`config.mk`:
```
export PLATFORM = asap7
export DESIGN_NAME = neighbor_table_reader
export DESIGN_NICKNAME = d
export VERILOG_FILES = /design/src/rtl/neighbor_table_reader.sv
export SDC_FILE = /design/constraint.sdc
export NUM_CORES = 1
export LEC_CHECK = 0
export ABC_AREA = 1
export ABC_CLOCK_PERIOD_IN_PS = 675
export BUFFER_PORTS_ARGS = -buffer_cell BUFx2_ASAP7_75t_R
export CELL_PAD_IN_SITES_DETAIL_PLACEMENT = 0
export CELL_PAD_IN_SITES_GLOBAL_PLACEMENT = 1
export CORE_MARGIN = 1
export CORE_UTILIZATION = 47
export CORNER = WC
export CTS_CLUSTER_SIZE = 8
export DETAILED_ROUTE_END_ITERATION = 10
export MAX_ROUTING_LAYER = M5
export PLACE_DENSITY = 0.95
export SYNTH_ARGS = -nofsm -noshare
export SYNTH_HDL_FRONTEND = slang
export SYNTH_SLANG_ARGS = --single-unit
```
`constraint.sdc`:
```
# times in ps, capacitances in fF
create_clock -name clk -period 675 [get_ports clk]
set_clock_uncertainty 10 [all_clocks]
set_input_delay 33.75 -clock clk [delete_from_list [all_inputs] [get_ports clk]]
set_output_delay 33.75 -clock clk [all_outputs]
set_load 1 [all_outputs]
```
`src/rtl/neighbor_table_reader.sv`:
```
// Scans a neighbor table one entry per cycle and returns the qualified entry with the
// highest Q-value, with fewest hops breaking ties and the earlier address winning full ties.
module neighbor_table_reader #(
    parameter int WORD_WIDTH    = 16,
    parameter int MAX_NEIGHBORS = 64,
    parameter int ADDR_WIDTH    = $clog2(MAX_NEIGHBORS)
) (
    input  logic                  clk,
    input  logic                  nrst,
    input  logic                  start,
    input  logic [WORD_WIDTH-1:0] neighborCount,
    input  logic [WORD_WIDTH-1:0] minEnergy,
    output logic                  rd_en,
    output logic [ADDR_WIDTH-1:0] rd_addr,
    input  logic [WORD_WIDTH-1:0] rdNodeID,
    input  logic [WORD_WIDTH-1:0] rdNodeHops,
    input  logic [WORD_WIDTH-1:0] rdNodeQValue,
    input  logic [WORD_WIDTH-1:0] rdNodeEnergy,
    output logic                  busy,
    output logic                  done,
    output logic                  found,
    output logic [WORD_WIDTH-1:0] bestID,
    output logic [WORD_WIDTH-1:0] bestHops,
    output logic [WORD_WIDTH-1:0] bestQValue,
    output logic [WORD_WIDTH-1:0] bestEnergy
);

    // Request/response protocol: start is a request taken only while busy=0 (IDLE);
    // once taken, busy stays high until the single-cycle done pulse, and found/best*
    // are valid in that done cycle and hold their values until the next done.
    localparam int CNT_W = ADDR_WIDTH + 1;

    typedef enum logic [1:0] {IDLE, SCAN, DRAIN, DONE} state_t;

    state_t                state;
    state_t                state_nxt;

    logic [CNT_W-1:0]      n_q;
    logic [CNT_W-1:0]      n_sat;
    logic [WORD_WIDTH-1:0] min_q;
    logic [ADDR_WIDTH-1:0] addr_q;
    logic                  eval_q;
    logic                  start_acc;
    logic                  last_addr;
    logic                  qualify;
    logic                  better;

    logic                  cand_valid;
    logic [WORD_WIDTH-1:0] cand_id;
    logic [WORD_WIDTH-1:0] cand_hops;
    logic [WORD_WIDTH-1:0] cand_q;
    logic [WORD_WIDTH-1:0] cand_e;

    logic                  held_found;
    logic [WORD_WIDTH-1:0] held_id;
    logic [WORD_WIDTH-1:0] held_hops;
    logic [WORD_WIDTH-1:0] held_q;
    logic [WORD_WIDTH-1:0] held_e;

    assign start_acc = (state == IDLE) && start;
    assign last_addr = ({1'b0, addr_q} == (n_q - CNT_W'(1)));
    assign qualify   = (rdNodeEnergy >= min_q);
    assign better    = !cand_valid
                       || (rdNodeQValue > cand_q)
                       || ((rdNodeQValue == cand_q) && (rdNodeHops < cand_hops));

    always_comb begin
        n_sat = neighborCount[CNT_W-1:0];
        if (neighborCount >= WORD_WIDTH'(MAX_NEIGHBORS)) begin
            n_sat = CNT_W'(MAX_NEIGHBORS);
        end
    end

    // State register
    always_ff @(posedge clk or negedge nrst) begin
        if (!nrst) begin
            state <= IDLE;
        end else begin
            state <= state_nxt;
        end
    end

    // Next-state logic
    always_comb begin
        state_nxt = state;
        case (state)
            IDLE: begin
                if (start) begin
                    state_nxt = (n_sat == '0) ? DONE : SCAN;
                end
            end
            SCAN: begin
                if (last_addr) begin
                    state_nxt = DRAIN;
                end
            end
            DRAIN:   state_nxt = DONE;
            DONE:    state_nxt = IDLE;
            default: state_nxt = IDLE;
        endcase
    end

    // Read address counter, evaluation pipeline and candidate tracking
    always_ff @(posedge clk or negedge nrst) begin
        if (!nrst) begin
            n_q        <= '0;
            min_q      <= '0;
            addr_q     <= '0;
            eval_q     <= 1'b0;
            cand_valid <= 1'b0;
            cand_id    <= '0;
            cand_hops  <= '0;
            cand_q     <= '0;
            cand_e     <= '0;
            held_found <= 1'b0;
            held_id    <= '0;
            held_hops  <= '0;
            held_q     <= '0;
            held_e     <= '0;
        end else begin
            eval_q <= (state == SCAN);

            if (state == SCAN) begin
                addr_q <= last_addr ? '0 : addr_q + ADDR_WIDTH'(1);
            end else begin
                addr_q <= '0;
            end

            // Candidate data is zeroed with the flag so an empty result reads as all zeros.
            if (start_acc) begin
                n_q        <= n_sat;
                min_q      <= minEnergy;
                cand_valid <= 1'b0;
                cand_id    <= '0;
                cand_hops  <= '0;
                cand_q     <= '0;
                cand_e     <= '0;
            end else if (eval_q && qualify && better) begin
                cand_valid <= 1'b1;
                cand_id    <= rdNodeID;
                cand_hops  <= rdNodeHops;
                cand_q     <= rdNodeQValue;
                cand_e     <= rdNodeEnergy;
            end

            if (state == DONE) begin
                held_found <= cand_valid;
                held_id    <= cand_id;
                held_hops  <= cand_hops;
                held_q     <= cand_q;
                held_e     <= cand_e;
            end
        end
    end

    // Outputs: during DONE the result is taken straight from the candidate registers,
    // afterwards from the copy captured at the end of DONE.
    always_comb begin
        rd_en      = (state == SCAN);
        rd_addr    = addr_q;
        busy       = (state != IDLE);
        done       = (state == DONE);
        found      = held_found;
        bestID     = held_id;
        bestHops   = held_hops;
        bestQValue = held_q;
        bestEnergy = held_e;
        if (state == DONE) begin
            found      = cand_valid;
            bestID     = cand_id;
            bestHops   = cand_hops;
            bestQValue = cand_q;
            bestEnergy = cand_e;
        end
    end

endmodule

```
`asap7_excerpts/config.mk`:
```
# Excerpt of asap7/config.mk
# The design's config.mk overrides what is set with ?=.
export DONT_USE_CELLS          = *x1p*_ASAP7* *xp*_ASAP7*
export DONT_USE_CELLS          += SDF* ICG*
export MIN_ROUTING_LAYER       ?= M2
export MIN_CLK_ROUTING_LAYER   ?= M4
export MAX_ROUTING_LAYER       ?= M7
```
`asap7_excerpts/tech.lef`:
```
# Excerpt of asap7/lef/asap7_tech_1x_201209.lef
LAYER M1
  TYPE ROUTING ;
  DIRECTION VERTICAL ;
  PITCH 0.036 ;
  WIDTH 0.018 ;
END M1
LAYER M2
  TYPE ROUTING ;
  DIRECTION HORIZONTAL ;
  WIDTH 0.018 ;
  PITCH 0.045 0.036 ;
END M2
LAYER M3
  TYPE ROUTING ;
  DIRECTION VERTICAL ;
  PITCH 0.036 ;
  WIDTH 0.018 ;
END M3
LAYER M4
  TYPE ROUTING ;
  DIRECTION HORIZONTAL ;
  PITCH 0.048 ;
  WIDTH 0.024 ;
END M4
LAYER M5
  TYPE ROUTING ;
  DIRECTION VERTICAL ;
  PITCH 0.048 ;
  WIDTH 0.024 ;
END M5
LAYER M6
  TYPE ROUTING ;
  DIRECTION HORIZONTAL ;
  PITCH 0.064 ;
  WIDTH 0.032 ;
END M6
LAYER M7
  TYPE ROUTING ;
  DIRECTION VERTICAL ;
  PITCH 0.064 ;
  WIDTH 0.032 ;
  TYPE ROUTING ;
  DIRECTION VERTICAL ;
END M7
# Excerpt of asap7/lef/asap7sc7p5t_28_R_1x_220121a.lef
SITE asap7sc7p5t
  CLASS CORE ;
  SIZE 0.054 BY 0.270 ;
END asap7sc7p5t
```
`asap7_excerpts/setRC.tcl`:
```
# Excerpt of asap7/setRC.tcl
# Resistance in kohm and capacitance in fF, per um of wire. Final timing uses extracted values instead.
set_layer_rc -layer M2 -resistance 4.62311E-02 -capacitance 1.84542E-01
set_layer_rc -layer M3 -resistance 3.63251E-02 -capacitance 1.53955E-01
set_layer_rc -layer M4 -resistance 2.03083E-02 -capacitance 1.89434E-01
set_layer_rc -layer M5 -resistance 1.93005E-02 -capacitance 1.71593E-01
set_layer_rc -layer M6 -resistance 1.18619E-02 -capacitance 1.76146E-01
set_layer_rc -layer M7 -resistance 1.25311E-02 -capacitance 1.47030E-01
set_wire_rc -signal -resistance 3.23151E-02 -capacitance 1.73323E-01
set_wire_rc -clock -resistance 5.13971E-02 -capacitance 1.44549E-01
```
`asap7_excerpts/cells.lib`:
```
/* Parts of the Liberty data used for synthesis and timing (excerpt, values as in the source). It
   holds, for a selection of cell families, the type with the most total area after synthesis of run
   1. Some cells of the worst setup path after synthesis of run 1 are included. Some of that path's
   arcs have their delay table, with only the index points near the path's slews and loads. The
   other tables are samples, cut to their first index points. Units and nominal conditions, the same
   in each file, are given once. Everything else is left out. */
/* asap7/lib/NLDM/asap7sc7p5t_AO_RVT_SS_nldm_211120.lib.gz */
library (asap7sc7p5t_AO_RVT_SS_nldm_211120) {
  delay_model : table_lookup;
  capacitive_load_unit (1,ff);
  leakage_power_unit : "1pW";
  time_unit : "1ps";
  voltage_unit : "1V";
  nom_temperature : 100;
  nom_voltage : 0.63;
  operating_conditions (PVT_0P63V_100C) {
    process : 1;
    temperature : 100;
    voltage : 0.63;
  }
  lu_table_template (delay_template_7x7_x1) {
    variable_1 : input_net_transition;
    variable_2 : total_output_net_capacitance;
  }
  cell (AOI21x1_ASAP7_75t_R) {
    area : 0.11664;
    pin (Y) {
      direction : output;
      function : "(!A1 * !B) + (!A2 * !B)";
      max_capacitance : 23.04;
      timing () {
        related_pin : "A2";
        timing_sense : negative_unate;
        timing_type : combinational;
        cell_rise (delay_template_7x7_x1) {
          index_1 ("20, 40");
          index_2 ("1.44, 2.88");
          values ( \
            "23.4439, 32.6812", \
            "28.1972, 37.7186" \
          );
        }
      }
    }
    pin (A1) {
      direction : input;
      capacitance : 1.02945;
    }
    pin (A2) {
      direction : input;
      capacitance : 0.885352;
    }
    pin (B) {
      direction : input;
      capacitance : 1.06635;
    }
  }
}
/* asap7/lib/NLDM/asap7sc7p5t_INVBUF_RVT_SS_nldm_220122.lib.gz */
library (asap7sc7p5t_INVBUF_RVT_SS_nldm_211120) {
  lu_table_template (delay_template_7x7_x1) {
    variable_1 : input_net_transition;
    variable_2 : total_output_net_capacitance;
  }
  cell (BUFx12f_ASAP7_75t_R) {
    area : 0.26244;
    pin (Y) {
      direction : output;
      function : "A";
      max_capacitance : 368.64;
      timing () {
        related_pin : "A";
        timing_sense : positive_unate;
        timing_type : combinational;
        cell_rise (delay_template_7x7_x1) {
          index_1 ("20, 40, 80, 160");
          index_2 ("5.76, 11.52, 23.04, 46.08");
          values ( \
            "26.4584, 30.3715, 37.3318, 50.3473", \
            "32.95, 36.8993, 43.8158, 56.9376", \
            "42.113, 46.1799, 53.2984, 66.4738", \
            "54.9534, 59.3618, 66.6964, 79.9182" \
          );
        }
      }
    }
    pin (A) {
      direction : input;
      capacitance : 2.17579;
    }
  }
}
/* asap7/lib/NLDM/asap7sc7p5t_OA_RVT_SS_nldm_211120.lib.gz */
library (asap7sc7p5t_OA_RVT_SS_nldm_211120) {
  lu_table_template (delay_template_7x7_x1) {
    variable_1 : input_net_transition;
    variable_2 : total_output_net_capacitance;
  }
  cell (OAI21x1_ASAP7_75t_R) {
    area : 0.11664;
    pin (Y) {
      direction : output;
      function : "(!A1 * !A2) + (!B)";
      max_capacitance : 46.08;
      timing () {
        related_pin : "A2";
        timing_sense : negative_unate;
        timing_type : combinational;
        cell_fall (delay_template_7x7_x1) {
          index_1 ("5, 10, 20");
          index_2 ("0.72, 1.44, 2.88, 5.76");
          values ( \
            "10.9472, 14.1369, 20.4552, 33.0275", \
            "12.3579, 15.5577, 21.8697, 34.47", \
            "14.9205, 18.25, 24.5321, 37.1609" \
          );
        }
      }
    }
    pin (A1) {
      direction : input;
      capacitance : 1.02824;
    }
    pin (A2) {
      direction : input;
      capacitance : 0.874367;
    }
    pin (B) {
      direction : input;
      capacitance : 1.16756;
    }
  }
}
/* asap7/lib/NLDM/asap7sc7p5t_SEQ_RVT_SS_nldm_220123.lib */
library (asap7sc7p5t_SEQ_RVT_SS_nldm_220123) {
  power_lut_template (passive_power_template_7x1) {
    variable_1 : input_transition_time;
  }
  cell (DFFASRHQNx1_ASAP7_75t_R) {
    area : 0.37908;
    leakage_power () {
      value : 4004.39;
    }
    pin (QN) {
      direction : output;
      function : "IQN";
      max_capacitance : 46.08;
    }
    pin (CLK) {
      direction : input;
      capacitance : 0.433982;
      internal_power () {
        when : "(!D * !RESETN * !SETN * !QN)";
        rise_power (passive_power_template_7x1) {
          index_1 ("5, 10, 20");
          values ( \
            "0.212268, 0.210696, 0.208206" \
          );
        }
      }
    }
    pin (D) {
      direction : input;
      capacitance : 0.527811;
    }
    pin (RESETN) {
      direction : input;
      capacitance : 0.704025;
    }
    pin (SETN) {
      direction : input;
      capacitance : 1.02641;
    }
    ff (IQN,IQNN) {
      clear : "!SETN";
      clocked_on : "CLK";
      next_state : "!D";
      preset : "!RESETN";
    }
  }
}
/* asap7/lib/NLDM/asap7sc7p5t_SIMPLE_RVT_SS_nldm_211120.lib.gz */
library (asap7sc7p5t_SIMPLE_RVT_SS_nldm_211120) {
  lu_table_template (delay_template_7x7_x1) {
    variable_1 : input_net_transition;
    variable_2 : total_output_net_capacitance;
  }
  power_lut_template (power_template_7x7_x1) {
    variable_1 : input_transition_time;
    variable_2 : total_output_net_capacitance;
  }
  cell (NAND2x1_ASAP7_75t_R) {
    area : 0.08748;
    leakage_power () {
      value : 1019.9;
    }
    pin (Y) {
      direction : output;
      function : "(!A) + (!B)";
      max_capacitance : 46.08;
    }
    pin (A) {
      direction : input;
      capacitance : 0.924899;
    }
    pin (B) {
      direction : input;
      capacitance : 0.924444;
    }
  }
  cell (NAND2x2_ASAP7_75t_R) {
    area : 0.1458;
    pin (Y) {
      direction : output;
      function : "(!A) + (!B)";
      max_capacitance : 92.16;
      timing () {
        related_pin : "A";
        timing_sense : negative_unate;
        timing_type : combinational;
        cell_rise (delay_template_7x7_x1) {
          index_1 ("20, 40, 80");
          index_2 ("1.44, 2.88");
          values ( \
            "20.1572, 24.9434", \
            "26.9107, 32.4294", \
            "36.1558, 43.7543" \
          );
        }
      }
    }
    pin (A) {
      direction : input;
      capacitance : 1.79122;
    }
    pin (B) {
      direction : input;
      capacitance : 1.91095;
    }
  }
  cell (NOR2x1_ASAP7_75t_R) {
    area : 0.08748;
    leakage_power () {
      value : 1352.53;
    }
    pin (Y) {
      direction : output;
      function : "(!A * !B)";
      max_capacitance : 46.08;
      timing () {
        related_pin : "A";
        timing_sense : negative_unate;
        timing_type : combinational;
        cell_rise (delay_template_7x7_x1) {
          index_1 ("10, 20, 40");
          index_2 ("0.72, 1.44, 2.88");
          values ( \
            "15.5768, 20.2614, 29.4979", \
            "18.4022, 23.1218, 32.4145", \
            "22.2957, 27.9085, 37.6717" \
          );
        }
      }
      internal_power () {
        related_pin : "B";
        rise_power (power_template_7x7_x1) {
          index_1 ("5, 10");
          index_2 ("0.72, 1.44, 2.88");
          values ( \
            "0.179063, 0.181669, 0.1831", \
            "0.174262, 0.177388, 0.180003" \
          );
        }
      }
    }
    pin (A) {
      direction : input;
      capacitance : 0.940205;
    }
    pin (B) {
      direction : input;
      capacitance : 0.955654;
    }
  }
}
```
Word level (Yosys, flattened, before mapping)
Cells that the tools add are included.

storage, ports and cells
  register bits after elaboration = 162
  input port bits = 99
  output and inout port bits = 74
  word-level logic and storage cells = 62

operators by class
  add/sub/neg operators = 2
  $lt $le $gt $ge = 4
  equality and inequality tests = 7
  mux-type cells = 22
  reduce and logical (&&, ||, !) cells = 12

operator list
  cell                                                                                  count
  16-bit 2-to-1 mux                                                                     12
  16-bit equality test                                                                  1
  16-bit greater-or-equal comparator                                                    1
  16-bit by 7-bit greater-or-equal comparator with 1-bit output, second input constant  1
  16-bit greater-than comparator                                                        1
  16-bit < comparator                                                                   1
  6-bit 2-to-1 mux                                                                      2
  2-bit case mux with 4 select lines                                                    1
  6-bit by 7-bit equality test with 1-bit output                                        1
  7-bit zero test                                                                       1
  7-bit 2-to-1 mux                                                                      1
  7-bit by 1-bit subtractor with 7-bit output, second input constant                    1
  6-bit by 1-bit adder with 6-bit output, second input constant                         1
  2-bit 2-to-1 mux                                                                      3
  2-bit equality test, second input constant                                            2
  1-bit logical AND                                                                     4
  2-bit nonzero test                                                                    2
  1-bit 2-to-1 mux                                                                      3
  2-bit by 1-bit equality test with 1-bit output, second input constant                 1
  2-bit zero test                                                                       1
  1-bit logical OR                                                                      2
  2-bit by 1-bit inequality test with 1-bit output, second input constant               1
  2-bit inequality test, second input constant                                          1
  2-bit AND reduction                                                                   1
  1-bit zero test                                                                       1

Logic depth before layout (Yosys ltp)
Gate-level depths: netlist of run 1.

  depth after elaboration = 6
  mapped depth = 14
  depth with buffers taken out = 11

Least setup slack after synthesis of run 1
No wires, ideal clock.

  path type = register -> register
  start = register cand_q[8]
  end = register cand_e[15]
  setup time = 36.0 ps
  arrival time = 451.5 ps
  data required time = 629.0 ps
  path slack = 177.4 ps
  cell stages (with the launch flop) = 14
  clock period less this slack = 497.6 ps
  path through = DFFASRHQNx1 -> NAND2x1 -> NAND2x1 -> NOR2x1 -> NAND2x1 -> NOR2x1 -> NAND2x2 -> NOR3x1 -> AOI21x1 -> AOI21x1 -> BUFx12f -> BUFx12f -> OAI21x1 -> NAND2x2

on the way
  cells in the longest elaborated chain, start to end = 5

ends and longest elaborated chain
  what                                                                           RTL line  text
  start: declaration                                                             51        logic [WORD_WIDTH-1:0] cand_q;
  start signal: assignment                                                       142       cand_q <= rdNodeQValue;
  16-bit greater-than comparator / 16-bit equality test (equally long branches)  64, 65
  1-bit logical OR / 1-bit logical AND (equally long branches)                   64, 65
  1-bit logical OR *                                                             65        || ((rdNodeQValue == cand_q) && (rdNodeHops < cand_hops));
  1-bit logical AND *                                                            138       end else if (eval_q && qualify && better) begin
  2-bit nonzero test (no source line) *                                          --
  end signal: assignment                                                         143       cand_e <= rdNodeEnergy;
  end: declaration                                                               52        logic [WORD_WIDTH-1:0] cand_e;

Mark *: on every way between the ends. The rest lies on a longest branch, timed or not.
A chain may end at the register's enable or synchronous reset.

Final worst setup path of run 1
  start = register cand_q[8]
  end = register cand_id[6]

on the way
  cells in the longest elaborated chain, start to end = 5

ends and longest elaborated chain
  what                                                                           RTL line  text
  16-bit greater-than comparator / 16-bit equality test (equally long branches)  64, 65
  1-bit logical OR / 1-bit logical AND (equally long branches)                   64, 65
  1-bit logical OR *                                                             65
  1-bit logical AND *                                                            138
  2-bit nonzero test (no source line) *                                          --
  end signal: assignment                                                         140       cand_id <= rdNodeID;
  end: declaration                                                               49        logic [WORD_WIDTH-1:0] cand_id;

Marks and branches as above.

The excerpt's cells in the synthesized netlist of run 1
cells by type
  library cell                   count  area of all instances (sq um)
  DFFASRHQNx1                    162    61.411
  NOR2x1                         123    10.760
  NAND2x1                        102    8.923
  AOI21x1                        49     5.715
  OAI21x1                        49     5.715
  NAND2x2                        35     5.103
  BUFx12f                        14     3.674
  types not in the excerpt (20)  430    40.095
  total                          964    141.397

Worst setup path after synthesis of run 1, arc by arc
No wires, ideal clock.

launch
  path type = register -> register
  launch clock arrival = 0.0 ps

arcs
  library cell  arc        edge in and out  slew at the input (ps)  fanout  load (fF)  arc delay (ps)  output arrival (ps)
  DFFASRHQNx1   CLK to QN  rise to fall     0.0                     5       5.24       118.9           118.9
  NAND2x1       A to Y     fall to rise     82.2                    2       1.45       44.6            163.5
  NAND2x1       B to Y     rise to fall     49.0                    1       0.94       20.4            183.9
  NOR2x1        A to Y     fall to rise     22.7                    1       0.92       20.3            204.2
  NAND2x1       A to Y     rise to fall     27.7                    1       0.94       17.2            221.4
  NOR2x1        A to Y     fall to rise     15.6                    2       2.84       30.8            252.2
  NAND2x2       B to Y     rise to fall     46.9                    2       2.40       22.3            274.5
  NOR3x1        A to Y     fall to rise     24.7                    1       0.89       19.6            294.1
  AOI21x1       A2 to Y    rise to fall     27.4                    1       0.88       17.0            311.0
  AOI21x1       A2 to Y    fall to rise     21.8                    1       2.18       28.6            339.6
  BUFx12f       A to Y     rise to rise     42.8                    10      16.55      40.6            380.2
  BUFx12f       A to Y     rise to rise     27.9                    10      8.84       31.1            411.3
  OAI21x1       A2 to Y    rise to fall     18.1                    1       1.73       19.0            430.4
  NAND2x2       A to Y     fall to rise     32.9                    1       0.53       21.2            451.5

end of the path
  arrival time = 451.5 ps
  data required time = 629.0 ps
  path slack = 177.4 ps

==> flow_summary.ini, run 1 <==
[layout]
antenna_cells_inserted = 0
most-common-layout-cells = 418 x BUFx2, 162 x DFFASRHQNx1, 162 x TIEHIx1
finalInstanceArea_um2 = 183
layout_commonest_cell = BUFx2
layout-drive-gt1-share_pct = 39.8
n_fill_cell = 1427
nNetsFinal = 1627
area_growth_pct = 29.1

[clock_tree]
cts_num_sinks = 162
clock_slew_seen_by_the_registers_of_the_worst_setup_and_hold_paths_ps = 27
cts_max_path_buffers = 2
tritoncts = built
h_tree_lvl_count = 4
root_buf_cell = BUFx4
cts.repair_timing.setup_buffer_count = 0
cts_inserted_buffers = 17
worstSkewPairLatency_ps = 127
cts.hold.buffers_added = 241

[worst_setup_path]
cp-end-kind = flop
path_class = reg -> reg
worst_setup_path_start_kind = flop
worst-path-max-fanout = 34
crit_path_required_time_ps = 758
crit_arrival_ps = 693

[pwr]
combinationalPowerShare_pct = 54.6
power_switching_share_pct = 41.2
power.net_switching_uw = 498
leakagePower_nw = 1750
clock_power_share_pct = 15.0
seqPwrFrac_pct = 30.4
p_per_area_nw_per_um2 = 6610
power_report.internal_total_uw = 708
peak_supply_drop_mv = 2.49

[sta]
measured_slew_at_the_worst_slew_check_pin_ps = 279
rsz0062_at_grt = false
fin_tns_setup_ps = 0
slew_violations = 0
final-setup-viol-count = 0
maxSlewHeadroom_pct = 12.7
max_clock_freq_mhz = 1640
hold_violations = 0
fin_crit_ps = 610
share_of_the_cycle_needed_by_the_critical_path_after_routing_pct = 90.3

[placement]
post_dp_cell_area_um2 = 160
portBuffers = 172
routability_driven_placement_congestion_ratio = 0.604
place_hpwl_um = 1920

[synthesis]
synthDominantAreaCellType = DFFASRHQNx1
synth_largest_type_area_fraction_pct = 43.4
synthCells = 964
synthesis.area_per_instance_um2 = 0.147
ys_seq_elements = 162
yosys_warnings = 1
part_of_the_yosys_area_used_for_sequential_elements_pct = 43.4
netlist_area_um2 = 141
distinct_cell_type_count_of_the_synthesized_netlist = 27
most_area_consuming_cells_after_synthesis = DFFASRHQNx1 43%, NOR2x1 7.6%, NAND2x1 6.3%

[floorplanning]
die-area_um2 = 374
ioPinCount = 173
effective_utilization_at_floorplan_pct = 48.1
die-width_um = 19.3
floorplan.core_area_um2 = 294
row_count = 63
dieHeight_um = 19.3

[drt]
drcViolationCount = 0
routed_wl_um = 2970
drt-initial-drc-count = 220
via_per_inst = 6.26
wire_per_inst_um = 1.78
detail_route.first_pass.iterations = 4
detailroute.via_count = 10413
ant_nets = 0

[flow_run]
drv_cap = 0

[global_routing]
grt.overflow.total = 0
pin_count_of_the_biggest_net_entering_global_routing = 75
grt_pass1_wl_um = 4840
first_global_vias = 10180
groute.usage.overall_pct = 13.1

[run_status]
outcome = complete, no violations

[min_path]
hold_class = in -> reg
-- worst max-delay path, cell delays in order (launching register included) --
cell,delay (ps)
DFFASRHQNx1,130
NAND2x1,48
NAND2x1,22
NOR2x1,21
NAND2x1,19
NOR2x1,32
NAND2x2,25
NOR3x1,21
AOI21x1,18
AOI21x1,23
BUFx5,79
NAND2x1,25
BUFx2,37
AOI21x1,18
BUFx2,36
-- registers in the layout (all words and copies together) (netlist names) --
signal / cells
cand_hops: 16
cand_q: 16
held_e: 16
min_q: 16
held_q: 16
cand_valid: 1
n_q: 7
rd_addr: 6
held_hops: 16
cand_id: 16
cand_e: 16
held_id: 16
eval_q: 1
held_found: 1
state: 2
-- layer usage --
metal / GRT usage (%) / up-vias / share of wire, % / wire, um
M1: - / 4004 / - / -
M7: - / - / 0 / 0
M6: - / 0 / 0 / 0
M2: 22.8 / 5725 / 37 / 1090
M5: 2.38 / 0 / 3.1 / 91
M3: 20.6 / 592 / 50 / 1480
M4: 3.12 / 92 / 10 / 311
-- stage by stage --
| step | util [%] | total power [mW] | hold WS [ps] | instances | setup WS, ps |
|---|---|---|---|---|---|
| final | 62.1 | 1.21 | 4.55 | 1664 | 65.2 |
| after global routing | 62.1 | 1.26 | 0.133 | 1664 | 37.5 |
| after CTS | 62.0 | 1.21 | 0.190 | 1659 | 68.6 |
| after detailed placement | 54.4 | 0.985 | 54.3 | 1389 | 102 |
| after global placement | 54.4 | 0.978 | 57.0 | 1389 | 110 |
| after floorplan | - | 0.906 | -4.50 | 1125 | 177 |
-- logic make-up (layout without fill, tap and decap cells) --
kind of cell / Yosys count / count (layout) / share of synthesized area, %
AOI/OAI and AO/OA: 212 / 212 / 15.7
xor gates and xnor gates: 42 / 42 / 4.76
adders and majority gates: 16 / 16 / 1.48
buffers and inverters: 163 / 576 / 7.94
DFF: 162 / 162 / 43.4
other: 1 / 162 / 0.0309
and+or+nand+nor: 368 / 368 / 26.6
-- area by class of cell --
type	instances	area, um2	share of cell area (%)
Clock inverter	9	0.714	0.391
Clock buffer	20	3.82	2.09
Multi-Input combinational cell	638	68.7	37.6
Tap cell	126	3.67	2.01
Tie cell	162	7.09	3.88
Sequential cell	162	61.4	33.6
Inverter	116	5.12	2.80
Timing Repair Buffer	431	32.1	17.6
-- synth_stat cells --
master	count
DFFASRHQNx1	162
NOR2x1	123
INVx1	116
NAND2x1	102
AO21x1	94
AOI21x1	49
OAI21x1	49
AND2x2	42
NAND3x1	39
NAND2x2	35
XOR2x2	34
BUFx2	32
MAJx2	16
BUFx12f	14
AO22x1	9
XNOR2x2	8
OR2x2	7
AND3x1	6
OA21x2	5
AOI22x1	4
NOR2x2	4
NOR3x1	4
OR4x1	4
OAI22x1	2
OR3x1	2
BUFx6f	1
TIEHIx1	1
-- power groups by stage --
stage	Combinational [mW]	Sequential, mW	Clock, mW
finish	0.659	0.367	0.181
global route	0.695	0.373	0.190
CTS	0.659	0.367	0.182
detailed placement	0.614	0.372	0
global placement	0.608	0.370	0
floorplan	0.540	0.366	0
-- path summary, 6_finish.rpt --
check,from,to,slack (ps),cells past startpoint
max in group asynchronous,nrst,cand_e[6],541,5
worst min-delay path,rdNodeID[12],cand_id[12],5,6
min in group asynchronous,nrst,held_hops[3],12,5
worst max-delay path,cand_q[8],cand_id[6],65,14
worst min register to register,n_q[6],n_q[6],88,1
worst max register to register,cand_q[8],cand_id[6],65,14
No activity file was read; power rests on OpenSTA's default activity.
==> inputs of run 2 (changes only) <==
Settings changed: ABC_AREA 1 to not set, CORE_ASPECT_RATIO set to 0.6.
==> run 2 against run 1 <==
Via count down 0.20%. Final area down 8.7%. Count of clock-buffer cells in the layout up 6. Largest cell class is now sequential cells. Synthesized cell count down 19%. Sequential share of layout area up 3.2 points.
==> flow_summary.ini, run 2 <==
[run_status]
outcome = complete, no violations

[pwr]
clock_power_share_pct = 16.2
power_switching_share_pct = 35.9
leakagePower_nw = 1660
peak_supply_drop_mv = 2.93
power.total_mw = 1.22
seqPwrFrac_pct = 35.0
p_per_area_nw_per_um2 = 7310
power_report.internal_total_uw = 779
power.net_switching_uw = 438
combinationalPowerShare_pct = 48.7

[worst_setup_path]
crit-reg2reg-capture = cand_id[14]
critPathMaxStageDelay_ps = 115
timing.critical_path.cells = OR2x2 > AND5x1 > AND3x1 > AND4x1 > AO221x2 > BUFx2 > AND5x1 > BUFx2 > AO21x2
path_class = reg -> reg
reg2reg_from = min_q[11]
critPathTopFamily = simple AND/OR/NAND/NOR gates
worst_setup_path_start_kind = flop
cp-end-kind = flop
crit_arrival_ps = 719
number_of_cells_on_the_worst_reg_to_reg_path = 9
crit_slowest_cell = DFFASRHQNx1
ff2ff_setup_slack_ps = 42
path_buf_inv = 2
worst-path-max-fanout = 23
crit_path_required_time_ps = 761

[clock_tree]
worstSkewPairLatency_ps = 128
cts_max_path_buffers = 2
clock_slew_seen_by_the_registers_of_the_worst_setup_and_hold_paths_ps = 24
cts.repair_timing.setup_buffer_count = 0
tritoncts = built
root_buf_cell = BUFx4
h_tree_lvl_count = 4
cts_inserted_buffers = 17
cts_num_sinks = 162

[synthesis]
post-synth-top-count-cell = DFFASRHQNx1
ys_seq_elements = 162
synthCells = 784
distinct_cell_type_count_of_the_synthesized_netlist = 40
synthesis.area_per_instance_um2 = 0.163
synthDominantAreaCellType = DFFASRHQNx1
dominantRegCellSynth = DFFASRHQNx1
synth_largest_type_area_fraction_pct = 48.1
async_flop_share_pct = 100
most_area_consuming_cells_after_synthesis = DFFASRHQNx1 48%, AOI21x1 6.1%, AND5x1 5.9%
synth_common_cells = 162 x DFFASRHQNx1, 78 x NOR2x1, 75 x AND2x2
yosys_warnings = 1
netlist_area_um2 = 128
part_of_the_yosys_area_used_for_sequential_elements_pct = 48.1

[floorplanning]
floorplan.core_area_um2 = 264
die-area_um2 = 344
effective_utilization_at_floorplan_pct = 48.4
row_count = 46
dieHeight_um = 14.8
die-width_um = 23.3
ioPinCount = 173

[min_path]
worst_hold_startpoint = minEnergy[14]
whs_endpoint = min_q[14]
hold_class = in -> reg
hold_path_depth = 5

[global_routing]
grt.overflow.total = 0
pin_count_of_the_biggest_net_entering_global_routing = 72
groute.usage.overall_pct = 14.7
first_global_vias = 9776
grt_pass1_wl_um = 4940

[sta]
max_clock_freq_mhz = 1580
maxSlewHeadroom_pct = 14.2
slew_violations = 0
measured_slew_at_the_worst_slew_check_pin_ps = 275
final-setup-viol-count = 0
hold_ws_ps = 7.96
share_of_the_cycle_needed_by_the_critical_path_after_routing_pct = 93.8
fin_tns_setup_ps = 0
fin_crit_ps = 633
hold_violations = 0
rsz0062_at_grt = false

[drt]
drcViolationCount = 0
routed_wl_um = 3110
wire_per_inst_um = 2.17
ant_nets = 0
via_per_inst = 7.27
drt-initial-drc-count = 332
detailroute.via_count = 10392
detail_route.first_pass.iterations = 3

[placement]
portBuffers = 172
place_hpwl_um = 2000
placed_cells = 1169
routability_driven_placement_congestion_ratio = 0.597

[layout]
area_growth_pct = 30.6
layout.cells.non_filler = 1429
antenna_cells_inserted = 0
layout_commonest_cell = BUFx2
most-common-layout-cells = 408 x BUFx2, 162 x DFFASRHQNx1, 162 x TIEHIx1
layout-drive-gt1-share_pct = 50.3
nNetsFinal = 1423

[flow_run]
drv_cap = 0
-- run 2: changes by cell type after synthesis, moves of 38 or more --
cell     delta
NAND2x1    -92
NAND3x1    -38
OAI21x1    -49
NOR2x1     -45
AO21x1     -56
INVx1      -93
AND5x1     +65
AO21x2     +58
-- run 2: stage by stage --
step                      worst slack (ps)  instance area, um2  util (%)
after floorplan                        126                 135         -
after global placement                72.1                 145      54.9
after detailed placement              65.4                 145      54.9
after CTS                             46.4                 166      62.9
after global routing                  27.1                 167      63.2
final                                 42.0                 167      63.2
-- run 2: per-layer routing --
metal	track usage (%)	routed length [um]
M7	-	0
M6	-	0
M5	3.24	112
M4	3.75	395
M3	21.5	1450
M2	26.9	1150
-- run 2: final cells by class --
class                      count  area, um2
clock buffer                  26       4.69
timing repair buffer         419       31.0
tap                           92       2.68
clock inverter                 6      0.510
sequential                   162       61.4
fill                        1296       96.9
multi-input combinational    539       58.2
tie                          162       7.09
inverter                      23       1.04
-- run 2: cell families (layout without fill, tap and decap cells) --
family / count (synthesis) / in the layout / synth area share [%]
and+or+nand+nor: 283 / 283 / 21.7
DFF: 162 / 162 / 48.1
other: 1 / 162 / 0.0343
adders and majority gates: 4 / 4 / 0.411
AOI/OAI and AO/OA: 214 / 214 / 18.7
xor gates and xnor gates: 38 / 38 / 4.82
buffers and inverters: 82 / 474 / 6.24
-- run 2: worst register-to-register path: cells and delay by family (launching register included) --
kind	cells	stage delay (ps)
AOI/OAI and AO/OA	2	81
buffers and inverters	2	112
DFF	1	115
and+or+nand+nor	5	284
-- run 2: how the worst max path moves through the flow --
stage,start,end,depth (start not counted)
global placement,cand_hops[14],cand_q[6],8
CTS,min_q[9],cand_id[14],9
detailed placement,cand_hops[13],cand_e[14],8
finish,min_q[11],cand_id[14],9
floorplan,cand_q[3],cand_e[2],9
global route,min_q[11],cand_id[14],9
-- run 2: power by group through the flow --
| stage | clock network (mW) | registers, mW | logic [mW] |
|---|---|---|---|
| 2_1_floorplan | 0 | 0.419 | 0.456 |
| 3_3_place_gp | 0 | 0.428 | 0.556 |
| 3_5_place_dp | 0 | 0.430 | 0.562 |
| 4_1_cts | 0.199 | 0.426 | 0.592 |
| 5_1_grt | 0.207 | 0.433 | 0.624 |
| 6_report | 0.198 | 0.427 | 0.593 |
-- run 2: repair_timing --
action	in CTS	in global routing
endpoints found under the hold margin	159	13
hold buffers	215	13
endpoints found under the setup margin	0	0
==> inputs of run 3 (changes only) <==
Settings changed: ABC_CLOCK_PERIOD_IN_PS 675 to 745, CORE_UTILIZATION 47 to 50.
Clock period 675 ps to 745 ps, I/O delays scaled along.
==> run 3 against run 2 <==
Worst hold slack improved by 2.2 ps. Critical path depth decreased by 4. Power shrank 11%. Die area fell by 5.3%. Cell count shrank 1.7%. Critical path type is now reg -> out. First-iteration DRC count fell by 5.7%. Sequential power is 9.4% lower. Largest power group unchanged. Register-to-register slack improved by 43 ps. Combinational power decreased by 9.9%. Via count shrank 2.5%. Worst setup slack improved by 12 ps. Global-route usage is 0.23 points higher.
==> flow_summary.ini, run 3 (synthesis gave the netlist of run 2 again) <==
[sta]
hold_violations = 0
fin_crit_ps = 691
fin_tns_setup_ps = 0
hold_ws_ps = 10.1
maxSlewHeadroom_pct = 13.9
final-setup-viol-count = 0
measured_slew_at_the_worst_slew_check_pin_ps = 275
share_of_the_cycle_needed_by_the_critical_path_after_routing_pct = 92.8
final_critical_path_setup_slack_ps = 53.5
slew_violations = 0
max_clock_freq_mhz = 1450
rsz0062_at_grt = false

[clock_tree]
worstSkewPairLatency_ps = 129
tritoncts = built
cts_inserted_buffers = 17
h_tree_lvl_count = 4
root_buf_cell = BUFx4
cts.repair_timing.setup_buffer_count = 0
cts_max_path_buffers = 2
clock_slew_seen_by_the_registers_of_the_worst_setup_and_hold_paths_ps = 25
cts.hold.buffers_added = 206
cts_num_sinks = 162

[placement]
routability_driven_placement_congestion_ratio = 0.592
place_hpwl_um = 1930
placed_cells = 1160
place_worst_setup_slack_ps = 103
portBuffers = 172

[global_routing]
grt_util_m4_pct = 3.40
globalRoutem3Util_pct = 20.6
most_used_layer_global_route = M2
m2_usage_pct = 29.4
groute.usage.overall_pct = 14.9
grt.overflow.total = 0
grt_pass1_wl_um = 4820
first_global_vias = 9402
pin_count_of_the_biggest_net_entering_global_routing = 90

[worst_setup_path]
crit_path_required_time_ps = 698
crit_arrival_ps = 644
cp-end-kind = output port
worst-path-max-fanout = 66
path_class = reg -> out
worst_setup_path_start_kind = flop
ff2ff_setup_slack_ps = 85

[layout]
antenna_cells_inserted = 0
area_growth_pct = 29.1
n_fill_cell = 1218
nNetsFinal = 1400
most-common-layout-cells = 388 x BUFx2, 162 x DFFASRHQNx1, 162 x TIEHIx1
layout_commonest_cell = BUFx2
multi_input_comb_area_um2 = 58.2
layout-drive-gt1-share_pct = 49.5
sequential_cell_area_um2 = 61.4
layout.cells.non_filler = 1404

[drt]
via_per_inst = 7.22
detail_route.first_pass.iterations = 4
detailroute.via_count = 10135
ant_nets = 0
wire_per_inst_um = 2.15
drt-initial-drc-count = 313
routed_wl_um = 3020
drcViolationCount = 0

[floorplanning]
dieHeight_um = 14.4
row_count = 45
die-width_um = 22.6
die-area_um2 = 325
floorplan.core_area_um2 = 250
ioPinCount = 173
effective_utilization_at_floorplan_pct = 51.1

[flow_run]
drv_cap = 0

[pwr]
p_per_area_nw_per_um2 = 6610
power_switching_share_pct = 37.0
peak_supply_drop_mv = 2.95
power_report.internal_total_uw = 684
clock_power_share_pct = 15.4
leakagePower_nw = 1630
power.net_switching_uw = 403
power.total_mw = 1.09
seqPwrFrac_pct = 35.5
combinationalPowerShare_pct = 49.0

[run_status]
outcome = complete, no violations

[min_path]
hold_class = in -> reg
run 3: power groups by stage:
stage | Clock (mW) | Combinational, mW | Sequential [mW]
floorplan | 0 | 0.414 | 0.379
global placement | 0 | 0.500 | 0.388
detailed placement | 0 | 0.505 | 0.389
CTS | 0.169 | 0.532 | 0.386
global route | 0.176 | 0.561 | 0.392
finish | 0.168 | 0.534 | 0.387
run 3: layout make-up:
class,count,area share (%)
flip-flops and latches,162,37.3
repair buffers,396,17.8
inverters,23,0.628
tie cells,162,4.30
clock buffers,18,2.09
multi-input cells,539,35.3
clock inverters,14,0.929
well taps,90,1.59
run 3: worst paths after layout:
check                              from      endpoint  depth (start not counted)
min reg2reg                   held_q[5]     held_q[5]                          1
min in group asynchronous          nrst   held_id[12]                          5
max                            state[1]  bestHops[12]                          5
max in group asynchronous          nrst    cand_q[12]                          5
min                        minEnergy[1]      min_q[1]                          5
max reg2reg                   cand_q[7]     cand_q[0]                          8
run 3: worst max-delay path, stage by stage, from the launching register on:
cell and delay (ps):
DFFASRHQNx1 108, OR2x2 107, INVx3 131, AND2x2 74, AOI21x1 27, BUFx2 41
run 3: metal layers:
| layer | part of all wire, % | routed length (um) |
|---|---|---|
| M7 | 0 | 0 |
| M6 | 0 | 0 |
| M5 | 3.2 | 96 |
| M4 | 13 | 405 |
| M3 | 45 | 1360 |
| M2 | 38 | 1150 |
run 3: per-stage QoR:
| step | util, % | cell area, um2 |
|---|---|---|
| final | 65.9 | 165 |
| after global routing | 65.9 | 165 |
| after CTS | 65.7 | 164 |
| after detailed placement | 57.7 | 144 |
| after global placement | 57.7 | 144 |
| after floorplan | - | 135 |
